**src/rtl/uart_pkg.sv**
```systemverilog
// uart_pkg: receiver FSM states and parity helper shared by the UART blocks
package uart_pkg;

   typedef enum logic [2:0] {IDLE, START, DATA, PARITY, STOP} uart_state_t;

   // Zero-extending the data to 9 bits leaves its XOR unchanged.
   function automatic logic parity_of(input logic [8:0] data, input logic even);
      return even ? ^data : ~^data;
   endfunction

endpackage

```
**src/rtl/sync_fifo.sv**
```systemverilog
// sync_fifo: power-of-two FIFO; a pop is applied before a push in the same cycle
module sync_fifo #(
   parameter int WIDTH = 8,
   parameter int DEPTH = 4
) (
   input  logic                       clk,
   input  logic                       rst_n,
   input  logic                       push,
   input  logic                       pop,
   input  logic [WIDTH-1:0]           din,
   output logic                       full,
   output logic                       empty,
   output logic [$clog2(DEPTH):0]     level,
   output logic [WIDTH-1:0]           head
);

   localparam int AW = $clog2(DEPTH);

   logic [WIDTH-1:0] mem [DEPTH];
   logic [AW-1:0]    wr_ptr, rd_ptr;
   logic             do_push, do_pop;

   assign full    = level == (AW+1)'(DEPTH);
   assign empty   = level == '0;
   assign do_pop  = pop && !empty;
   assign do_push = push && (!full || do_pop);
   assign head    = empty ? '0 : mem[rd_ptr];

   always_ff @(posedge clk) begin
      if (!rst_n) begin
         wr_ptr <= '0;
         rd_ptr <= '0;
         level  <= '0;
      end else begin
         wr_ptr <= do_push ? wr_ptr + AW'(1) : wr_ptr;
         rd_ptr <= do_pop ? rd_ptr + AW'(1) : rd_ptr;
         level  <= level + (AW+1)'(do_push) - (AW+1)'(do_pop);
      end
   end

   always_ff @(posedge clk)
      if (do_push) mem[wr_ptr] <= din;

endmodule

```
**src/rtl/uart_rx_buffered.sv**
```systemverilog
// uart_rx_buffered: UART receiver feeding a FIFO; define UART_RX_SYNC_EN for a 2-flop serial_i synchroniser
module uart_rx_buffered
   import uart_pkg::*;
#(
   parameter int DATA_BITS     = 8,
   parameter int FIFO_DEPTH    = 4,
   parameter int DIVIDER_WIDTH = 16
) (
   input  logic                          clock_i,
   input  logic                          reset_i,
   input  logic                          serial_i,
   input  logic [DIVIDER_WIDTH-1:0]      clock_divider_i,
   input  logic                          parity_bit_i,
   input  logic                          parity_even_i,
   input  logic                          ack_i,
   output logic [DATA_BITS-1:0]          data_o,
   output logic                          ready_o,
   output logic [$clog2(FIFO_DEPTH):0]   level_o,
   output logic                          frame_err_o,
   output logic                          parity_err_o,
   output logic                          overrun_o
);

   localparam logic [DIVIDER_WIDTH-1:0] ONE = DIVIDER_WIDTH'(1);
   localparam logic [DIVIDER_WIDTH-1:0] MIN_DIV = DIVIDER_WIDTH'(2);

   uart_state_t                state, state_n;
   logic [DIVIDER_WIDTH-1:0]   cnt, cnt_n, div, div_n, div_in;
   logic [3:0]                 bit_cnt, bit_n;
   logic [DATA_BITS-1:0]       sh, sh_n;
   logic                       par_en, par_en_n, par_even, par_even_n, par_bad, par_bad_n;
   logic                       ferr_n, perr_n, ovr_n, ack_q;
   logic                       s, expired, push, pop, full, empty;

`ifdef UART_RX_SYNC_EN
   logic [1:0] sync;
   always_ff @(posedge clock_i)
      sync <= !reset_i ? 2'b11 : {sync[0], serial_i};
   assign s = sync[1];
`else
   assign s = serial_i;
`endif

   assign div_in  = clock_divider_i < MIN_DIV ? MIN_DIV : clock_divider_i;
   assign expired = cnt == ONE;
   assign pop     = ack_i && !ack_q;
   assign ready_o = !empty;

   always_comb begin
      state_n    = state;
      cnt_n      = expired ? div : cnt - ONE;
      div_n      = div;
      bit_n      = bit_cnt;
      sh_n       = sh;
      par_en_n   = par_en;
      par_even_n = par_even;
      par_bad_n  = par_bad;
      push       = 1'b0;
      ferr_n     = 1'b0;
      perr_n     = 1'b0;
      case (state)
         IDLE: begin
            cnt_n = cnt;
            if (!s) begin
               state_n    = START;
               div_n      = div_in;
               cnt_n      = div_in >> 1;
               bit_n      = '0;
               par_en_n   = parity_bit_i;
               par_even_n = parity_even_i;
               par_bad_n  = 1'b0;
            end
         end
         START:
            if (expired) state_n = s ? IDLE : DATA;
         DATA:
            if (expired) begin
               sh_n  = {s, sh[DATA_BITS-1:1]};
               bit_n = bit_cnt + 4'd1;
               if (bit_cnt == 4'(DATA_BITS - 1)) state_n = par_en ? PARITY : STOP;
            end
         PARITY:
            if (expired) begin
               par_bad_n = s != parity_of(9'(sh), par_even);
               perr_n    = par_bad_n;
               state_n   = STOP;
            end
         STOP:
            if (expired) begin
               state_n = IDLE;
               ferr_n  = !s;
               push    = s && !par_bad;
            end
         default: state_n = IDLE;
      endcase
      // A pop always frees a slot, so a same-cycle push into a full FIFO is not an overrun.
      ovr_n = (pop && !empty) ? 1'b0 : (push && full) ? 1'b1 : overrun_o;
   end

   always_ff @(posedge clock_i) begin
      if (!reset_i) begin
         state        <= IDLE;
         cnt          <= '0;
         div          <= MIN_DIV;
         bit_cnt      <= '0;
         sh           <= '0;
         par_en       <= 1'b0;
         par_even     <= 1'b0;
         par_bad      <= 1'b0;
         frame_err_o  <= 1'b0;
         parity_err_o <= 1'b0;
         overrun_o    <= 1'b0;
         ack_q        <= 1'b0;
      end else begin
         state        <= state_n;
         cnt          <= cnt_n;
         div          <= div_n;
         bit_cnt      <= bit_n;
         sh           <= sh_n;
         par_en       <= par_en_n;
         par_even     <= par_even_n;
         par_bad      <= par_bad_n;
         frame_err_o  <= ferr_n;
         parity_err_o <= perr_n;
         overrun_o    <= ovr_n;
         ack_q        <= ack_i;
      end
   end

   sync_fifo #(.WIDTH(DATA_BITS), .DEPTH(FIFO_DEPTH)) u_fifo (
      .clk   (clock_i),
      .rst_n (reset_i),
      .push  (push),
      .pop   (pop),
      .din   (sh),
      .full  (full),
      .empty (empty),
      .level (level_o),
      .head  (data_o)
   );

endmodule

```
**config.mk**
```make
export PLATFORM = ihp-sg13g2
export DESIGN_NAME = uart_rx_buffered
export DESIGN_NICKNAME = d
export VERILOG_FILES = /design/src/rtl/uart_pkg.sv /design/src/rtl/sync_fifo.sv /design/src/rtl/uart_rx_buffered.sv
export SDC_FILE = /design/constraint.sdc
export NUM_CORES = 1
export LEC_CHECK = 0
export BUFFER_PORTS_ARGS = -buffer_cell sg13g2_buf_2
export CAP_MARGIN = 0
export CELL_PAD_IN_SITES_DETAIL_PLACEMENT = 0
export CELL_PAD_IN_SITES_GLOBAL_PLACEMENT = 1
export CORE_MARGIN = 30
export CORE_UTILIZATION = 35
export CTS_CLUSTER_SIZE = 6
export DETAILED_ROUTE_END_ITERATION = 8
export PLACE_DENSITY_LB_ADDON = 0.1
export SLEW_MARGIN = 20
export SYNTH_ARGS = -nofsm -noshare
export SYNTH_HDL_FRONTEND = slang
export SYNTH_SLANG_ARGS = --single-unit
```
**constraint.sdc**
```tcl
create_clock -name clock_i -period 3.05 [get_ports clock_i]
set_input_delay 0.305 -clock clock_i [delete_from_list [all_inputs] [get_ports clock_i]]
set_output_delay 0.305 -clock clock_i [all_outputs]
set_load 0.03 [all_outputs]
```
Yosys cells after proc, flatten, opt, wreduce, memory -nomap -nowiden. Memory sizes are Yosys's and may differ from the RTL's. A register that Yosys moved wholly into a read port is not among the register bits. Cells that the tools add are included.

Add/subtract/negate cells: 6. $lt $le $gt $ge: 1. Equal/unequal tests: 14. Muxes and demuxes: 27. Bitwise operators: 2. Reduce and logical (&&, ||, !) cells: 25.

Operators by type and width (count): 2-to-1 mux 16 bit (4); 2-to-1 mux 3 bit (7); == test 16 x 1 -> 1 bit (second input constant) (1); less-than comparator 16 x 2 -> 1 bit (second input constant) (1); subtractor 16 x 1 -> 16 bit (second input constant) (1); case mux 3 bit (5 select lines) (1); inequality test 2 bit (second input constant) (6); AND reduction 3 bit (4); XNOR reduction 9 bit (1); XOR reduction 9 bit (1); 2-to-1 mux 4 bit (2); 2-to-1 mux 8 bit (1); case mux 4 bit (2 select lines) (1); 2-to-1 mux 1 bit (7); == test 3 x 2 -> 1 bit (second input constant) (2); == test 3 bit (second input constant) (2); logical NOT 3 bit (2); 2-to-1 mux 2 bit (3); AND reduction 6 bit (1); logical AND 1 bit (5); logical NOT 1 bit (5); adder 2 x 1 -> 2 bit (second input constant) (2); adder 4 x 1 -> 4 bit (second input constant) (1); == test 4 x 3 -> 1 bit (second input constant) (1); other kinds (10) (13).

Bits in registers: 61. RAM bits: 32. Bits of input ports: 22. Output and inout bits: 15. Logic and storage cells: 91. Memories kept: 1.

Memory list: u_fifo.mem (words 4, bits a word 8, read ports 1, clocked after memory_dff 1, write ports 1, line sync_fifo.sv:19) `logic [WIDTH-1:0] mem [DEPTH];`.

Depth between registers and ports, before layout. Gate-level depths: netlist of the first run.

Word-level depth: 7. Gate-level depth with buffers: 8.

Cells and area by module. A second synthesis of the first run with hierarchy kept.

Cell total of the unflattened synthesis: 463. Area, all modules: 8844.9 µm².

Modules (own cells, without submodules): uart_rx_buffered (instances 1, cells each 318, area an instance 5286.9 µm², seq. area each 2645.4 µm²); sync_fifo (instances 1, cells each 145, area an instance 3558.0 µm², seq. area each 2008.5 µm²).

Least setup slack after synthesis of the first run. No wires, ideal clock.

Path type: in2reg. Start point: input serial_i. End point: memory u_fifo.mem[0][4]. Setup time: 122 ps. Data arrival time: 1265 ps. Required time: 2928 ps. Setup slack: 1663 ps. Stages on the path: 8. Buffers on the path: 3. Cell sequence: buf_1 > and2_1 > and3_1 > buf_2 > nand4_1 > nor3_1 > buf_4 > mux2_1.

Longest elaborated chain between the ends: 6.

RTL lines: from (decl) (line uart_rx_buffered.sv:11) `input logic serial_i,`; logical AND 1 bit (line uart_rx_buffered.sv:92) `push = s && !par_bad;`; 2-to-1 mux 1 bit (line uart_rx_buffered.sv:89) `if (expired) begin`; 2-to-1 mux 1 bit (line uart_rx_buffered.sv:61) `case (state)`; logical AND 1 bit (line sync_fifo.sv:26) `assign do_push = push && (!full || do_pop);`; 2-to-1 mux 1 bit (line sync_fifo.sv:42) `if (do_push) mem[wr_ptr] <= din;`; 2-to-1 mux 1 bit (not written as such) (line sync_fifo.sv:42); to (decl) (line sync_fifo.sv:19).

No other way between the ends.

Worst setup path in the final report of the first run.
Start point: register cnt[4]. End point: memory u_fifo.mem[3][1].

Longest elaborated chain between the ends: 6.

RTL lines: from (decl) (line uart_rx_buffered.sv:28) `logic [DIVIDER_WIDTH-1:0] cnt, cnt_n, div, div_n, div_in;`; from (signal assigned) (line uart_rx_buffered.sv:116) `cnt <= cnt_n;`; == test 16 x 1 -> 1 bit (line uart_rx_buffered.sv:45) `assign expired = cnt == ONE;`; 2-to-1 mux 1 bit (line uart_rx_buffered.sv:89); 2-to-1 mux 1 bit (line uart_rx_buffered.sv:61); logical AND 1 bit (line sync_fifo.sv:26); 2-to-1 mux 1 bit (line sync_fifo.sv:42); 2-to-1 mux 1 bit (not written as such) (line sync_fifo.sv:42).

No other way between the ends.

==> impl_metrics.tcl, run 1 <==
set metrics [dict create \
    outcome "finished with violations" \
    violations "max-fanout violations" \
    tap-cell-count 0 \
    cp_cell_sequence "or4_1, nor4_2, buf_1, and4_1, nand3_1, mux2_1" \
    fin_skew_ns 0.00667 \
    first_pass_iters 4 \
    postCtsSetupBuffers 0 \
    synth_comb_area_leader "simple AND/OR/NAND/NOR gates" \
    final.setup.tns_ns 0 \
    routed-via-count 3766 \
    hp-class "input pin to register" \
    hold_viol_final 0 \
    vias_per_cell 5.88 \
    grt_start_max_net_pins 17 \
    final_nets 664 \
    numCtsBuffers 17 \
    clk_latency_ns 0.30 \
    crit_path_top_delay_cell "nand3_1" \
    endpoint_kind "register" \
    clock_sinks 95 \
    synth_compound_area_frac 0.0904 \
    die_h_um 223 \
    tightest_slew_ns 0.692 \
    relSlewSlack 0.724 \
    whs_endpoint "ack_q" \
    fillers 1589 \
    postSynthCellCount 511 \
    ctsResizeCount 0 \
    dp_hpwl_um 13200 \
    synthMuxAreaShare 0.123 \
    whs_path_depth 2 \
    cp.required_ns 3.23 \
    multiInputGateArea_sq_mm 0.00409 \
    antenna_cells 0 \
    layout.area.seq_sq_mm 0.00465 \
    drc 0 \
    synth_simple_gate_area_frac 0.205 \
    reg2reg_from "cnt[4]" \
    path_class "register to register" \
    powerDensity_mw_per_mm2 330 \
    netlist_area_sq_mm 0.00925 \
    yosysTopAreaCell "dfrbpq_1" \
    start_util 0.359 \
    ys_ff_latch 95 \
    track_usage 0.0481 \
    cts_tree "built" \
    io_pins 37 \
    final_cell_area_sq_mm 0.0108 \
    critPathArrivalTime_ns 2.05 \
    yosysTopAreaCellShare 0.503 \
    r2r_slack_ns 1.18 \
    syn_to_final_growth_pct 16.6 \
    place.port_buffers 36 \
    synth-xor-area-share 0.0235 \
    ant_nets 0 \
    vdd_ir_drop_max_mv 4.20 \
    leakagePower_nw 981 \
    synthFlopType "dfrbpq_1" \
    cp_max_fo 8 \
    min_period_ns 1.87 \
    die_x_um 223 \
    wl_per_cell_um 26.5 \
    min_period_over_period 0.613 \
    placed_area_sq_mm 0.0100 \
    postCtsHoldBufs 0 \
    min_from "ack_i" \
    wirelength_um 17000 \
    drv_fanout 1 \
    worstRegToRegCells 6 \
    grt_pass1_vias 3917 \
    root_buffer "buf_8" \
    path_clk_slew_ns 0.03 \
    antenna_found_initial 0 \
    die_area_sq_mm 0.0495 \
    ys_seq_area_frac 0.503 \
    final-max-slew-violation-count 0 \
    synth_area_per_cell_sq_um 18.1 \
    rsz0062_at_grt "false" \
    synth_common_cells "95 x dfrbpq_1, 50 x nand2_1, 46 x mux2_1" \
    cap_violations 0 \
    yosys_warnings 1 \
    fmax_mhz 535 \
    htree_levels 4 \
    core_sq_mm 0.0258 \
    max_stage_delay_ns 0.45 \
    yosys-top-cells-area "dfrbpq_1 50%, mux2_1 9.0%, a21oi_1 4.1%" \
    grt_pass1_wl_um 26600 \
    drive_gt1_frac 0.0936 \
    rr_endpoint "u_fifo.mem[3][1]" \
    drtIter0Drc 152 \
    num_rows 42 \
    cp-start-kind "register" \
    place_congestion 0.485 \
    grt_overflow 0 \
    setup_violations 0 \
    ys_types 34 \
    totalPowerFinal_mw 3.56 \
    yosysMostFrequentCell "dfrbpq_1" \
    clockBufferDepth 2 \
]
[layout make-up]
type,instances,area share
Sequential cell,95,0.431
Clock buffer,17,0.0695
Clock inverter,1,0.000505
Inverter,9,0.00454
Multi-Input combinational cell,357,0.379
Tie cell,95,0.0639
Timing Repair Buffer,67,0.0513
[worst max path at each step]
stage | from | endpoint | slack, ns | depth (start not counted)
after CTS | cnt[4] | u_fifo.mem[3][5] | 1.16 | 6
after global placement | serial_i | u_fifo.mem[0][7] | 1.17 | 6
after detailed placement | serial_i | u_fifo.mem[0][6] | 1.09 | 6
after global routing | cnt[4] | u_fifo.mem[3][1] | 1.02 | 6
final | cnt[4] | u_fifo.mem[3][1] | 1.18 | 6
after floorplan | serial_i | u_fifo.mem[0][4] | 1.66 | 8
[through the flow]
stage | hold slack (ns) | utilization | setup WS [ns] | std cells
finish | 0.162 | 0.419 | 1.18 | 641
CTS | 0.123 | 0.419 | 1.16 | 641
global route | 0.134 | 0.419 | 1.02 | 641
detailed placement | 0.286 | 0.389 | 1.09 | 623
floorplan | 0.267 | - | 1.66 | 605
global placement | 0.285 | 0.389 | 1.17 | 623
[state kept, by name, indices dropped and copies added, names as in the netlist, named ones only]
| register | cells |
|---|---|
| frame_err_o | 1 |
| u_fifo.wr_ptr | 2 |
| u_fifo.rd_ptr | 2 |
| u_fifo.level | 3 |
| sh | 8 |
| bit_cnt | 4 |
| overrun_o | 1 |
| par_bad | 1 |
| state | 3 |
| ack_q | 1 |
| par_en | 1 |
| div | 16 |
| parity_err_o | 1 |
| u_fifo.mem | 32 |
| par_even | 1 |
| cnt | 16 |
[report_power, final]
part           switching [mW]  total (mW)  internal, mW
clock                   0.372        1.16         0.786
sequential             0.0621        1.89          1.82
combinational           0.334       0.519         0.185
total                   0.768        3.56          2.79
[worst max-delay path, delay by kind of cell (launching register included)]
family	cells	cell delay, ns
buf+inv	1	0.19
mux	1	0.23
flops	1	0.23
simple gates	4	1.09
[kinds of logic (layout without fill, tap and decap cells)]
logic type,count (synthesis),count (layout)
compound gates,85,85
xor+xnor,15,15
simple gates,203,203
flops,95,95
mux,54,54
buf+inv,58,94
other cells,1,95
[placed cells by master (no fill, tap or decap)]
| cell | n |
|---|---|
| dfrbpq_1 | 95 |
| tiehi | 95 |
| nand2_1 | 50 |
| mux2_1 | 46 |
| a21oi_1 | 42 |
| buf_2 | 37 |
| buf_1 | 30 |
| nor2_1 | 26 |
| o21ai_1 | 24 |
| and2_1 | 21 |
| nand3_1 | 20 |
| buf_16 | 16 |
| nor2b_1 | 14 |
| nand4_1 | 14 |
| nor3_1 | 13 |
| xnor2_1 | 11 |
| inv_1 | 10 |
| a22oi_1 | 9 |
| mux4_1 | 8 |
| nor4_1 | 7 |
| or2_1 | 6 |
| or4_1 | 6 |
| nand2b_1 | 6 |
| a221oi_1 | 6 |
| nand3b_1 | 5 |
| or3_1 | 5 |
| nor4_2 | 4 |
| xor2_1 | 4 |
| and4_1 | 3 |
| a21o_1 | 3 |
| and3_1 | 2 |
| and4_2 | 1 |
| a21oi_2 | 1 |
| buf_8 | 1 |
[layer usage]
metal | share of wire | routed length, um | vias up | GRT usage
Metal1 | - | - | 2046 | -
Metal2 | 0.55 | 9360 | 1674 | 0.121
Metal3 | 0.44 | 7410 | 44 | 0.0758
Metal4 | 0.011 | 186 | 2 | 0.000357
Metal5 | 0 | 0 | - | 0
No activity file was read; power rests on OpenSTA's default activity.
==> inputs of run 2 (changes only) <==
==> constraint.sdc (replaced) <==
create_clock -name clock_i -period 1.55 [get_ports clock_i]
set_input_delay 0.155 -clock clock_i [delete_from_list [all_inputs] [get_ports clock_i]]
set_output_delay 0.155 -clock clock_i [all_outputs]
set_load 0.03 [all_outputs]
==> run 2 against run 1 <==
  * The flow still finishes with violations (max-fanout violations)
  * Largest cell class unchanged
  * Largest power group unchanged
  * Maximum frequency up 28%
  * Critical path depth unchanged
  * Via count up 4.8%
  * Critical endpoint is now u_fifo.mem[1][7]
  * Sequential share of layout area down 1.2 points
  * Count of clock-buffer cells in the layout unchanged
==> impl_metrics.tcl, run 2 (same netlist as run 1, synthesis figures left out) <==
set metrics [dict create \
    final_cell_mix "95 x dfrbpq_1, 95 x tiehi, 56 x buf_1" \
    whs_path_depth 3 \
    dp_hpwl_um 13600 \
    wirelength_um 17400 \
    antenna_cells 0 \
    antenna_found_initial 0 \
    combPwrFrac 0.162 \
    final-max-slew-violation-count 0 \
    grt_start_max_net_pins 17 \
    hold_viol_final 0 \
    cp-start-kind "register" \
    reg2reg_from "cnt[7]" \
    htree_levels 4 \
    top_regs "u_fifo.mem: 32 flops, cnt: 16 flops, div: 16 flops" \
    switching_power_mw 1.57 \
    worstRegToRegCells 6 \
    final_nets 699 \
    whs_endpoint "par_en" \
    die_area_sq_mm 0.0495 \
    routed-via-count 3948 \
    drive_gt1_frac 0.102 \
    final_cell_area_sq_mm 0.0111 \
    tap-cell-count 0 \
    cellInternalPower_mw 5.57 \
    place.port_buffers 36 \
    clk_latency_ns 0.30 \
    endpoint_kind "register" \
    wl_per_cell_um 25.7 \
    min_period_ns 1.46 \
    clkPwrFrac 0.320 \
    vias_per_cell 5.84 \
    outcome "finished with violations" \
    vdd_ir_drop_max_mv 5.57 \
    num_rows 42 \
    tightest_slew_ns 0.264 \
    ant_nets 0 \
    clock_sinks 95 \
    numCtsBuffers 17 \
    syn_to_final_growth_pct 19.8 \
    utilization 0.430 \
    fin_skew_ns 0.00348 \
    p_seq_frac 0.518 \
    die_h_um 223 \
    r2r_slack_ns 0.09 \
    relSlewSlack 0.895 \
    track_usage 0.0490 \
    drc 0 \
    placed_area_sq_mm 0.0103 \
    cp.required_ns 1.73 \
    swShare 0.220 \
    grt_pass1_wl_um 27600 \
    whs_ns 0.0321 \
    grt_pass1_vias 4294 \
    setup_violations 0 \
    core_sq_mm 0.0258 \
    cap_violations 0 \
    largest_reg_flops 32 \
    cts_tree "built" \
    violations "max-fanout violations" \
    start_util 0.359 \
    min_period_over_period 0.939 \
    path_class "register to register" \
    path_clk_slew_ns 0.03 \
    regMostFlops "u_fifo.mem" \
    min_from "parity_bit_i" \
    die_x_um 223 \
    drtIter0Drc 125 \
    leakagePower_nw 962 \
    hp-class "input pin to register" \
    rr_endpoint "u_fifo.mem[1][7]" \
    first_pass_iters 4 \
    root_buffer "buf_8" \
    drv_fanout 1 \
    cp_max_fo 8 \
    io_pins 37 \
    place_congestion 0.490 \
    grt_overflow 0 \
    powerDensity_mw_per_mm2 645 \
    clockBufferDepth 2 \
    critPathArrivalTime_ns 1.63 \
    fmax_mhz 687 \
]
run 2: cell types whose count changed in the layout (fill, tap and decap cells not counted):
cell,previous run,this run
buf_4,0,3
nor2_2,0,1
nor2_1,26,25
buf_1,30,56
dlygate4sd3_1,0,1
buf_2,37,42
run 2: power groups by stage:
| stage | registers (mW) | clock network (mW) | logic, mW |
|---|---|---|---|
| final | 3.71 | 2.29 | 1.16 |
| after global routing | 3.72 | 2.44 | 1.29 |
| after detailed placement | 3.74 | 0 | 1.13 |
| after floorplan | 3.68 | 0 | 0.838 |
| after CTS | 3.71 | 2.35 | 1.14 |
| after global placement | 3.73 | 0 | 1.13 |
run 2: worst max-delay path by stage:
stage | from | to | depth (start not counted)
CTS | cnt[5] | u_fifo.mem[1][7] | 6
detailed placement | cnt[5] | u_fifo.mem[1][7] | 6
floorplan | cnt[8] | u_fifo.mem[0][4] | 7
global route | cnt[7] | u_fifo.mem[1][7] | 6
finish | cnt[7] | u_fifo.mem[1][7] | 6
global placement | cnt[5] | u_fifo.mem[0][6] | 6
run 2: cell type report:
type | count | area [sq um]
tie cells | 95 | 689
flip-flops and latches | 95 | 4650
inverters | 9 | 49.0
clock buffers | 17 | 749
fillers | 1599 | 14700
multi-input cells | 357 | 4090
clock inverters | 1 | 5.44
repair buffers | 102 | 847
run 2: repair_timing:
| action | CTS | global route |
|---|---|---|
| setup buffers | 0 | 3 |
| resized for setup | 0 | 3 |
| hold endpoints to repair | 1 | 0 |
| endpoints found under the setup margin | 0 | 34 |
| hold buffers | 1 | 0 |
run 2: per-stage QoR:
step | total power [mW] | setup TNS (ns) | worst slack (ns) | instances
2_1_floorplan | 4.52 | 0 | 0.231 | 605
3_3_place_gp | 4.86 | 0 | 0.0832 | 654
3_5_place_dp | 4.87 | 0 | 0.0441 | 654
4_1_cts | 7.19 | 0 | 0.0549 | 673
5_1_grt | 7.45 | -0.00828 | -0.00447 | 676
6_report | 7.15 | 0 | 0.0940 | 676
run 2: critical path, stage by stage, from the launching register on:
cell and delay [ns]:
dfrbpq_1 0.21, or4_1 0.28, nor4_2 0.22, and4_1 0.23
nand3b_1 0.13, buf_4 0.14, mux2_1 0.14
run 2: layer usage:
metal | global-route usage | vias up | wire (um)
Metal5 | 0 | - | 7
Metal4 | 0.000624 | 6 | 229
Metal1 | - | 2121 | -
Metal2 | 0.118 | 1784 | 9510
Metal3 | 0.0808 | 37 | 7630
==> inputs of run 3 (changes only) <==
--- a/config.mk
+++ b/config.mk
@@ -9,7 +9,6 @@
 export CAP_MARGIN = 0
 export CELL_PAD_IN_SITES_DETAIL_PLACEMENT = 0
 export CELL_PAD_IN_SITES_GLOBAL_PLACEMENT = 1
-export CORE_MARGIN = 30
 export CORE_UTILIZATION = 35
 export CTS_CLUSTER_SIZE = 6
 export DETAILED_ROUTE_END_ITERATION = 8
==> run 3 against run 2 <==
  * The flow still finishes with violations (max-fanout violations)
  * Wire length decreased by 3.2%
  * Design area grew 0.13%
  * Register-to-register slack better by 0.03 ns
  * Critical path type unchanged
  * Largest power group unchanged
  * Highest routed layer is now Metal4
==> impl_metrics.tcl, run 3 (same netlist as run 1, synthesis figures left out) <==
set metrics [dict create \
    cts_tree "built" \
    placed_area_sq_mm 0.0103 \
    crit_path_end "u_fifo.mem[3][1]" \
    dp_hpwl_um 13100 \
    fillers 1562 \
    violations "max-fanout violations" \
    grt_pass1_vias 4033 \
    cp_top_family "simple AND/OR/NAND/NOR gates" \
    antenna_found_initial 0 \
    drv_fanout 1 \
    wl_metal2_um 9390 \
    place.port_buffers 36 \
    drc 0 \
    reg2reg_from "cnt[5]" \
    path_depth 6 \
    path_class "register to register" \
    dr_wl_metal4_um 353 \
    routed-via-count 3897 \
    rr_endpoint "u_fifo.mem[3][1]" \
    swShare 0.218 \
    wirelength_um 16800 \
    cp.required_ns 1.73 \
    min_from "parity_bit_i" \
    root_buffer "buf_8" \
    tap-cell-count 0 \
    io_pins 37 \
    die_x_um 198 \
    combPwrFrac 0.161 \
    final_nets 698 \
    relSlewSlack 0.876 \
    cap_violations 0 \
    final_cell_area_sq_mm 0.0111 \
    clkPwrFrac 0.319 \
    endpoint_kind "register" \
    critPathArrivalTime_ns 1.61 \
    first_pass_iters 4 \
    crit_start "cnt[5]" \
    place_ws_ns 0.0474 \
    top_regs "u_fifo.mem: 32 flops, cnt: 16 flops, div: 16 flops" \
    clk_latency_ns 0.30 \
    path_clk_slew_ns 0.03 \
    whs_ns 0.0362 \
    multiInputGateArea_sq_mm 0.00410 \
    cp-start-kind "register" \
    setup_violations 0 \
    fmax_mhz 701 \
    vias_per_cell 5.77 \
    clock_sinks 95 \
    leakagePower_nw 969 \
    grt_pass1_wl_um 26300 \
    grt_overflow 0 \
    cp_cell_sequence "or4_1, nor4_2, and4_1, nand3_1, buf_2, mux2_1" \
    min_period_over_period 0.920 \
    drtIter0Drc 161 \
    p_seq_frac 0.520 \
    hold_viol_final 0 \
    switching_power_mw 1.56 \
    drive_gt1_frac 0.111 \
    final_cell_mix "95 x dfrbpq_1, 95 x tiehi, 50 x nand2_1, 50 x buf_1" \
    clockBufferDepth 2 \
    rsz0062_at_grt "false" \
    tightest_slew_ns 0.311 \
    final.setup.tns_ns 0 \
    track_usage 0.0592 \
    min_period_ns 1.43 \
    powerDensity_mw_per_mm2 644 \
    cp_max_fo 8 \
    start_util 0.359 \
    crit_path_top_delay_cell "or4_1" \
    regMostFlops "u_fifo.mem" \
    largest_reg_flops 32 \
    numCtsBuffers 17 \
    core_sq_mm 0.0258 \
    fin_ws_ns 0.123 \
    grt_start_max_net_pins 17 \
    num_rows 42 \
    fin_skew_ns 0.0103 \
    max_stage_delay_ns 0.25 \
    syn_to_final_growth_pct 20.0 \
    layout.area.seq_sq_mm 0.00465 \
    die_area_sq_mm 0.0390 \
    crit_buf_inv 1 \
    hp-class "input pin to register" \
    r2r_slack_ns 0.12 \
    place_congestion 0.482 \
    htree_levels 4 \
    antenna_cells 0 \
    outcome "finished with violations" \
    die_h_um 198 \
    wl_per_cell_um 24.9 \
    ant_nets 0 \
    worstRegToRegCells 6 \
    cellInternalPower_mw 5.59 \
    final-max-slew-violation-count 0 \
    dr_wl_metal3_um 7080 \
    vdd_ir_drop_max_mv 19.2 \
]
-- run 3: cell count changes in the layout (fill, tap and decap cells not counted), sizes merged --
| cell | before | now |
|---|---|---|
| buf | 118 | 117 |
-- run 3: metrics by stage --
step | util | std cells | power, mW
finish | 0.431 | 675 | 7.15
global route | 0.431 | 675 | 7.45
CTS | 0.429 | 671 | 7.18
detailed placement | 0.399 | 652 | 4.87
global placement | 0.399 | 652 | 4.86
floorplan | - | 605 | 4.52
-- run 3: repair_timing --
action	4_1_cts	5_1_grt
setup buffers	0	4
hold endpoints to repair	1	0
resized for setup	0	6
setup endpoints to repair	0	32
hold buffers	1	0
-- run 3: final cells by class --
| cell class | count | share of cell area |
|---|---|---|
| inverter | 9 | 0.00441 |
| clock buffer | 17 | 0.0675 |
| timing repair buffer | 101 | 0.0770 |
| tie | 95 | 0.0621 |
| clock inverter | 1 | 0.000490 |
| multi-input combinational | 357 | 0.369 |
| sequential | 95 | 0.419 |
-- run 3: power groups by stage --
stage	sequential, mW	combinational (mW)	clock [mW]
final	3.72	1.15	2.28
after global routing	3.74	1.29	2.43
after CTS	3.72	1.13	2.34
after detailed placement	3.75	1.12	0
after global placement	3.75	1.11	0
after floorplan	3.68	0.838	0
-- run 3: metal layers --
layer | track usage | up-vias | share of wire
Metal5 | 0 | - | 0
Metal4 | 0.000794 | 0 | 0.021
Metal3 | 0.0909 | 53 | 0.42
Metal2 | 0.152 | 1722 | 0.56
Metal1 | - | 2122 | -
-- run 3: how the worst min path moves through the flow --
stage | slack, ns | endpoint | cells past startpoint
final | 0.04 | par_en | 3
after global routing | 0.03 | div[11] | 3
after CTS | 0.02 | par_en | 3
after detailed placement | 0.29 | cnt[3] | 2
after global placement | 0.29 | cnt[3] | 2
after floorplan | 0.24 | ack_q | 1
-- run 3: worst min-delay path, delay by kind of cell --
kind	cells	cell delay, ns
buffers and inverters	1	0.06
AOI/OAI and AO/OA	1	0.05
and+or+nand+nor	1	0.03
